[src/rtl/fetch_stage_pkg.sv]
// Shared pipeline definitions for the fetch stage: state encoding, PC constants
// and the NOP encoding used by downstream flush logic.
package fetch_stage_pkg;

    localparam int ADDR_W  = 16;
    localparam int INSTR_W = 16;

    localparam logic [ADDR_W-1:0]  RESET_PC_DEFAULT = 16'h0000;
    localparam logic [ADDR_W-1:0]  PC_STEP_DEFAULT  = 16'd2;
    localparam logic [INSTR_W-1:0] NOP_INSTR        = 16'h0000;

    typedef enum logic [1:0] {
        FETCH   = 2'd0,
        HOLD    = 2'd1,
        DISCARD = 2'd2
    } fetchState_t;

endpackage

[src/rtl/fetch_stage_if.sv]
// Instruction-memory request/ready bus between the fetch stage and instruction memory.
interface fetch_stage_if #(
    parameter int ADDR_WIDTH  = 16,
    parameter int INSTR_WIDTH = 16
);
    logic                   imemReq;
    logic [ADDR_WIDTH-1:0]  imemAddr;
    logic                   imemReady;
    logic [INSTR_WIDTH-1:0] imemData;

    modport master (
        output imemReq,
        output imemAddr,
        input  imemReady,
        input  imemData
    );

    modport slave (
        input  imemReq,
        input  imemAddr,
        output imemReady,
        output imemData
    );
endinterface

[src/rtl/fetch_stage.sv]
// Instruction-fetch stage: owns the PC, requests instructions over the imem bus and
// feeds the IF/ID register, absorbing stalls and branch redirects.
module fetch_stage
    import fetch_stage_pkg::*;
#(
    parameter int                     ADDR_WIDTH  = ADDR_W,
    parameter int                     INSTR_WIDTH = INSTR_W,
    parameter logic [ADDR_WIDTH-1:0]  RESET_PC    = RESET_PC_DEFAULT,
    parameter logic [ADDR_WIDTH-1:0]  PC_STEP     = PC_STEP_DEFAULT
) (
    input  logic                   clk,
    input  logic                   flush,
    input  logic                   stall,
    input  logic                   branchTaken,
    input  logic [ADDR_WIDTH-1:0]  branchTarget,
    fetch_stage_if.master          imem,
    output logic [INSTR_WIDTH-1:0] instrOut,
    output logic [ADDR_WIDTH-1:0]  pcPlus2Out,
    output logic                   ifidWrite
);

    fetchState_t            state, stateNext;
    logic [ADDR_WIDTH-1:0]  pc, pcNext;
    logic [ADDR_WIDTH-1:0]  addrReg, addrNext;
    logic [INSTR_WIDTH-1:0] holdInstr, holdInstrNext;
    logic [ADDR_WIDTH-1:0]  holdPc, holdPcNext;

    logic                   reqComb;
    logic                   writeComb;
    logic [INSTR_WIDTH-1:0] instrComb;
    logic [ADDR_WIDTH-1:0]  pcPlusComb;
    logic [ADDR_WIDTH-1:0]  stepAddr;

    // Wraps modulo 2^ADDR_WIDTH by truncation.
    assign stepAddr = addrReg + PC_STEP;

    always_ff @(posedge clk or negedge flush) begin
        if (!flush) begin
            state     <= FETCH;
            pc        <= RESET_PC;
            addrReg   <= RESET_PC;
            holdInstr <= '0;
            holdPc    <= '0;
        end else begin
            state     <= stateNext;
            pc        <= pcNext;
            addrReg   <= addrNext;
            holdInstr <= holdInstrNext;
            holdPc    <= holdPcNext;
        end
    end

    always_comb begin
        stateNext     = state;
        pcNext        = pc;
        addrNext      = addrReg;
        holdInstrNext = holdInstr;
        holdPcNext    = holdPc;
        reqComb       = 1'b0;
        writeComb     = 1'b0;
        instrComb     = imem.imemData;
        pcPlusComb    = stepAddr;

        unique case (state)
            FETCH: begin
                reqComb = 1'b1;
                if (imem.imemReady) begin
                    if (branchTaken) begin
                        pcNext   = branchTarget;
                        addrNext = branchTarget;
                    end else if (stall) begin
                        holdInstrNext = imem.imemData;
                        holdPcNext    = stepAddr;
                        stateNext     = HOLD;
                    end else begin
                        writeComb = 1'b1;
                        pcNext    = stepAddr;
                        addrNext  = stepAddr;
                    end
                end else if (branchTaken) begin
                    // The outstanding request keeps its address; only the PC moves.
                    pcNext    = branchTarget;
                    stateNext = DISCARD;
                end
            end

            HOLD: begin
                instrComb  = holdInstr;
                pcPlusComb = holdPc;
                if (branchTaken) begin
                    pcNext    = branchTarget;
                    addrNext  = branchTarget;
                    stateNext = FETCH;
                end else if (!stall) begin
                    writeComb = 1'b1;
                    pcNext    = holdPc;
                    addrNext  = holdPc;
                    stateNext = FETCH;
                end
            end

            DISCARD: begin
                reqComb = 1'b1;
                if (imem.imemReady) begin
                    if (branchTaken) begin
                        pcNext   = branchTarget;
                        addrNext = branchTarget;
                    end else begin
                        addrNext = pc;
                    end
                    stateNext = FETCH;
                end else if (branchTaken) begin
                    pcNext = branchTarget;
                end
            end

            default: begin
                stateNext = FETCH;
            end
        endcase
    end

    // Reset is level-sensitive here too so the outputs drop the moment flush falls.
    assign imem.imemReq  = flush & reqComb;
    assign imem.imemAddr = addrReg;
    assign ifidWrite     = flush & writeComb;
    assign instrOut      = flush ? instrComb  : '0;
    assign pcPlus2Out    = flush ? pcPlus2Comb() : '0;

    function automatic logic [ADDR_WIDTH-1:0] pcPlus2Comb();
        return pcPlusComb;
    endfunction

endmodule

[src/flat_wrapper.sv]
// flat-port wrapper written by rule: the top's interface ports become plain ports
module fetch_stage_flat import fetch_stage_pkg::*;
#(
    parameter int                     ADDR_WIDTH  = ADDR_W,
    parameter int                     INSTR_WIDTH = INSTR_W,
    parameter logic [ADDR_WIDTH-1:0]  RESET_PC    = RESET_PC_DEFAULT,
    parameter logic [ADDR_WIDTH-1:0]  PC_STEP     = PC_STEP_DEFAULT
)
  (clk, flush, stall, branchTaken, branchTarget, instrOut, pcPlus2Out, ifidWrite, imem_imemReq, imem_imemAddr, imem_imemReady, imem_imemData);
  fetch_stage_if #(.ADDR_WIDTH(ADDR_WIDTH), .INSTR_WIDTH(INSTR_WIDTH)) imem_i ();
  input  logic clk;
  input  logic flush;
  input  logic stall;
  input  logic branchTaken;
  input  logic [ADDR_WIDTH-1:0] branchTarget;
  output logic [INSTR_WIDTH-1:0] instrOut;
  output logic [ADDR_WIDTH-1:0] pcPlus2Out;
  output logic ifidWrite;
  output wire logic [$bits(imem_i.imemReq)-1:0] imem_imemReq;
  output wire logic [$bits(imem_i.imemAddr)-1:0] imem_imemAddr;
  input wire logic [$bits(imem_i.imemReady)-1:0] imem_imemReady;
  input wire logic [$bits(imem_i.imemData)-1:0] imem_imemData;
  assign imem_imemReq = imem_i.imemReq;
  assign imem_imemAddr = imem_i.imemAddr;
  assign imem_i.imemReady = imem_imemReady;
  assign imem_i.imemData = imem_imemData;
  fetch_stage #(.ADDR_WIDTH(ADDR_WIDTH), .INSTR_WIDTH(INSTR_WIDTH), .RESET_PC(RESET_PC), .PC_STEP(PC_STEP)) u_core (.clk(clk), .flush(flush), .stall(stall), .branchTaken(branchTaken), .branchTarget(branchTarget), .imem(imem_i), .instrOut(instrOut), .pcPlus2Out(pcPlus2Out), .ifidWrite(ifidWrite));
endmodule
[config.mk]
export PLATFORM = ihp-sg13g2
export DESIGN_NAME = fetch_stage_flat
export DESIGN_NICKNAME = d
export VERILOG_FILES = /design/src/rtl/fetch_stage_pkg.sv /design/src/rtl/fetch_stage_if.sv /design/src/rtl/fetch_stage.sv /design/src/flat_wrapper.sv
export SDC_FILE = /design/constraint.sdc
export NUM_CORES = 1
export LEC_CHECK = 0
export BUFFER_PORTS_ARGS = -buffer_cell sg13g2_buf_2
export CELL_PAD_IN_SITES_DETAIL_PLACEMENT = 0
export CELL_PAD_IN_SITES_GLOBAL_PLACEMENT = 1
export CORE_UTILIZATION = 48
export DETAILED_ROUTE_END_ITERATION = 16
export PLACE_DENSITY_LB_ADDON = 0.1
export SLEW_MARGIN = 10
export SYNTH_ARGS = -nofsm -noshare
export SYNTH_HDL_FRONTEND = slang
export SYNTH_SLANG_ARGS = --single-unit
[constraint.sdc]
create_clock -name clk -period 2.2 [get_ports clk]
set_clock_uncertainty 0.05 [all_clocks]
set_input_delay 0 -clock clk [delete_from_list [all_inputs] [get_ports clk]]
set_output_delay 0 -clock clk [all_outputs]
set_load 0.01 [all_outputs]
# Word level (Yosys, flattened, before mapping)
# Cells that the tools add are included.
# totals
ff_bits	66
wordCells	53
# classes
n_addsub	1
n_eq_ne	10
muxes	27
bitwise	3
reduce_logical	7
# op_table
operator	count
16-bit two-way mux	12
16-bit one-hot mux with 3 select lines	2
16-bit by 2-bit adder with 16-bit output, second input constant	1
3-bit != test, second input constant	5
2-bit two-way mux	7
5-bit AND reduction	2
2-bit one-hot mux with 3 select lines	1
1-bit two-way mux	4
2-bit != test, second input constant	2
4-bit != test, second input constant	1
4-bit AND reduction	1
3-bit AND reduction	1
3-bit nonzero test	1
1-bit bitwise AND	2
2-bit by 1-bit == test with 1-bit output, second input constant	1
2-bit == test, second input constant	1
2-bit logical NOT	1
1-bit one-hot mux with 2 select lines	1
2-bit OR reduction	1
1-bit inverter	1

# Depth between registers and ports, before layout
# depth
depth_word	5
mapped_depth	8
depth_no_buf	5

# Worst setup path after synthesis
# Ideal clock, no wire load.
# synth_path
path_type	register -> register
from	register u_core.addrReg[6], in the netlist u_core.imem.imemAddr[6]
to	register u_core.addrReg[13], in the netlist u_core.imem.imemAddr[13]
t_arrival_ps	1033
t_required_ps	2019
path_slack_ps	985
stages_incl_launch_ff	7
cell_sequence	dfrbpq_1 buf_8 nand4_1 nor3_2 xnor2_1 nand2b_1 nand4_1
# synth_between
elab_chain_len	5
# synth_rtl
item	line	text
from (decl)	fetch_stage.sv:24	logic [ADDR_WIDTH-1:0] addrReg, addrNext;
from (signal assigned)	fetch_stage.sv:47	addrReg <= addrNext;
16-bit by 2-bit adder with 16-bit output	fetch_stage.sv:35	assign stepAddr = addrReg + PC_STEP;
16-bit two-way mux	fetch_stage.sv:71	end else if (stall) begin
16-bit two-way mux	fetch_stage.sv:68	if (branchTaken) begin
16-bit two-way mux	fetch_stage.sv:67	if (imem.imemReady) begin
16-bit one-hot mux with 3 select lines	fetch_stage.sv:64	unique case (state)
# No other way between the ends. The select of a mux whose other input is x is not followed.
# A chain may end at the register's enable or synchronous reset.

# Final worst setup path
# layout_path
from	register u_core.state[0]
to	output pcPlus2Out[11]
# layout_between
elab_chain_len	3
# layout_rtl
item	line	text
from (decl)	fetch_stage.sv:22	fetchState_t state, stateNext;
from (signal assigned)	fetch_stage.sv:45	state <= stateNext;
2-bit by 1-bit == test with 1-bit output	fetch_stage.sv:64	
16-bit two-way mux	fetch_stage.sv:64	
16-bit two-way mux	fetch_stage.sv:128	assign pcPlus2Out = flush ? pcPlus2Comb() : '0;
to (decl)	flat_wrapper.sv:17	output logic [ADDR_WIDTH-1:0] pcPlus2Out;
# No other way between the ends.

==> impl_metrics.tcl <==
set metrics [dict create \
    maxCapViolCount 0 \
    layout_common_cells "buf_2 (89), o21ai_1 (72), dfrbpq_1 (66)" \
    wl_metal2_um 9470 \
    die-area_sq_um 26300 \
    top_level_ports 87 \
    viasPerCell 6.06 \
    track_usage_pct 9.55 \
    antennaDiodeCount 0 \
    synth_warnings 1 \
    critPathArrivalTime_ns 1.81 \
    fp-row-count 33 \
    failed_checks "max-fanout violations" \
    start_util_pct 49.0 \
    antenna_found_initial 0 \
    drv_slew 0 \
    setup-tns-final_ns 0 \
    drc 0 \
    final.setup.worst_slack_ns 0.342 \
    vias 4189 \
    cts_tree "done" \
    final_common_cell "buf_2" \
    place_area_sq_um 8510 \
    grt_pass1_wl_um 28800 \
    place_hpwl_um 13900 \
    grt_max_degree 17 \
    drtIter0Drc 238 \
    place_ws_ns 0.620 \
    port_buffers 86 \
    ys_seq_area_share_pct 41.7 \
    syn_area_sq_um 7750 \
    nNetsFinal 716 \
    power.density_nw_per_um2 407 \
    ir_drop_mv 5.82 \
    fanout_violations 1 \
    required_ns 2.15 \
    min_path_type "in -> reg" \
    antenna_left 0 \
    cts.clk_slew.worst_paths_ns 0.03 \
    syn_to_final_growth_pct 23.9 \
    cts_root_buf "buf_4" \
    clock_tree.buffer_depth 2 \
    setup_viol 0 \
    wl_per_cell_um 26.1 \
    die_h_um 162 \
    worstMarginPinSlew_ns 0.506 \
    avgSynthCellArea_sq_um 14.9 \
    h-tree-depth 4 \
    holdWs_ns 0.179 \
    cts.sinks 66 \
    core_area_sq_um 15800 \
    drive_above_1_share_pct 15.8 \
    crit_type "reg -> out" \
    die_w_um 162 \
    numCtsBuffers 17 \
    status "complete, but fails checks" \
    syn_nets 557 \
    post-route-min-period_ns 1.86 \
    synth.distinct_cells 30 \
    synth_top_area_cell "dfrbpq_1" \
    highest_layer "Metal5" \
    clock_latency_ns 0.33 \
    grt_overflow 0 \
    routed-wl-metal3_um 7910 \
    crit_path_start_kind "flop" \
    postCtsSetupBuffers 0 \
    power_mw 3.91 \
    fin_crit_sh_pct 84.5 \
    taps 0 \
    routed_wl_um 18000 \
    place_congestion 0.494 \
    rsz0062_at_grt "false" \
    path_max_fanout 8 \
    drt_pass1_iterations 4 \
    cts_resized 0 \
    ys_seq_elements 66 \
    fmax_mhz 538 \
    dr_wl_metal4_um 647 \
    first_global_vias 4361 \
    hold_viol 0 \
    slew_headroom_pct 79.8 \
    power.leakage_nw 449 \
    end_kind "output port" \
    synth.area.top_cells "dfrbpq_1 (42%), o21ai_1 (8.4%), mux2_1 (8.2%)" \
    synth.top_cell.area_share_pct 41.7 \
    design_area_sq_um 9600 \
    syn_inst 520 \
]
-- kinds of logic after synthesis --
kind of cell           Yosys count  share of synthesized area (%)
AO/OA/AOI/OAI                  146                           18.4
XOR/XNOR                        16                           3.00
buffers and inverters           66                           7.47
flip-flops                      66                           41.7
multiplexers                    35                           8.20
AND/OR/NAND/NOR                191                           21.2
-- report_power, final --
group	switching (mW)	internal [mW]
clock	0.370	0.567
sequential	0.175	2.01
combinational	0.411	0.377
-- cells in the mapped netlist --
library cell / count
a22oi_1: 18
nor4_1: 2
nor4_2: 1
buf_2: 13
and2_1: 26
o21ai_1: 72
dfrbpq_1: 66
nor2b_1: 9
a21oi_1: 43
nor3_1: 13
and3_1: 3
nand2b_1: 15
inv_1: 20
or3_1: 3
a221oi_1: 11
buf_1: 25
nor2_1: 31
buf_4: 2
or3_2: 1
mux2_1: 35
and4_1: 1
nor3_2: 1
xnor2_1: 11
a21o_1: 2
nand3_1: 20
xor2_1: 5
buf_8: 6
nand4_1: 6
nand2_1: 56
or2_1: 3
-- path summary, 6_finish.rpt --
path                             startpoint  slack [ns]  depth (start not counted)                       to
hold / removal             imem_imemData[1]        0.18                          3      u_core.holdInstr[1]
hold reg to reg            u_core.holdPc[6]        0.24                          2         u_core.holdPc[6]
max in group asynchronous             flush        1.19                          5  u_core.imem.imemAddr[5]
setup reg to reg            u_core.state[0]        0.62                          7             u_core.pc[2]
setup / recovery            u_core.state[0]        0.34                          8           pcPlus2Out[11]
min in group asynchronous             flush        0.24                          2            u_core.pc[12]
-- flip-flops by register name (all words and copies together), names as in the netlist --
signal,flops
u_core.imem.imemAddr,16
u_core.holdPc,16
u_core.holdInstr,16
u_core.state,2
u_core.pc,16
-- through the flow --
stage               std cells  util [%]
floorplan                 520         -
global placement          622      53.8
detailed placement        622      53.8
CTS                       691      60.7
global route              691      60.7
finish                    691      60.7
-- worst max-delay path, stage by stage, from the launching register on --
cell      delay, ns
dfrbpq_1       0.22
buf_1          0.17
nand2b_1       0.30
buf_1          0.22
buf_1          0.15
buf_1          0.14
o21ai_1        0.12
a21oi_1        0.05
buf_2          0.09
-- routing by layer --
layer | vias up | track usage, %
Metal1 | 2178 | -
Metal5 | - | 0
Metal3 | 67 | 15.4
Metal2 | 1942 | 23.7
Metal4 | 2 | 0
-- layout make-up --
| cell class | count | area, sq um |
|---|---|---|
| Fill cell | 851 | 6210 |
| Clock inverter | 14 | 76.2 |
| Sequential cell | 66 | 3230 |
| Inverter | 20 | 109 |
| Multi-Input combinational cell | 388 | 3930 |
| Timing Repair Buffer | 186 | 1860 |
| Clock buffer | 17 | 392 |
-- timing repair --
action	in CTS	in global routing
setup endpoints to repair	0	0
hold endpoints to repair	55	0
hold buffers	38	0
No activity file was read; power rests on OpenSTA's default activity.
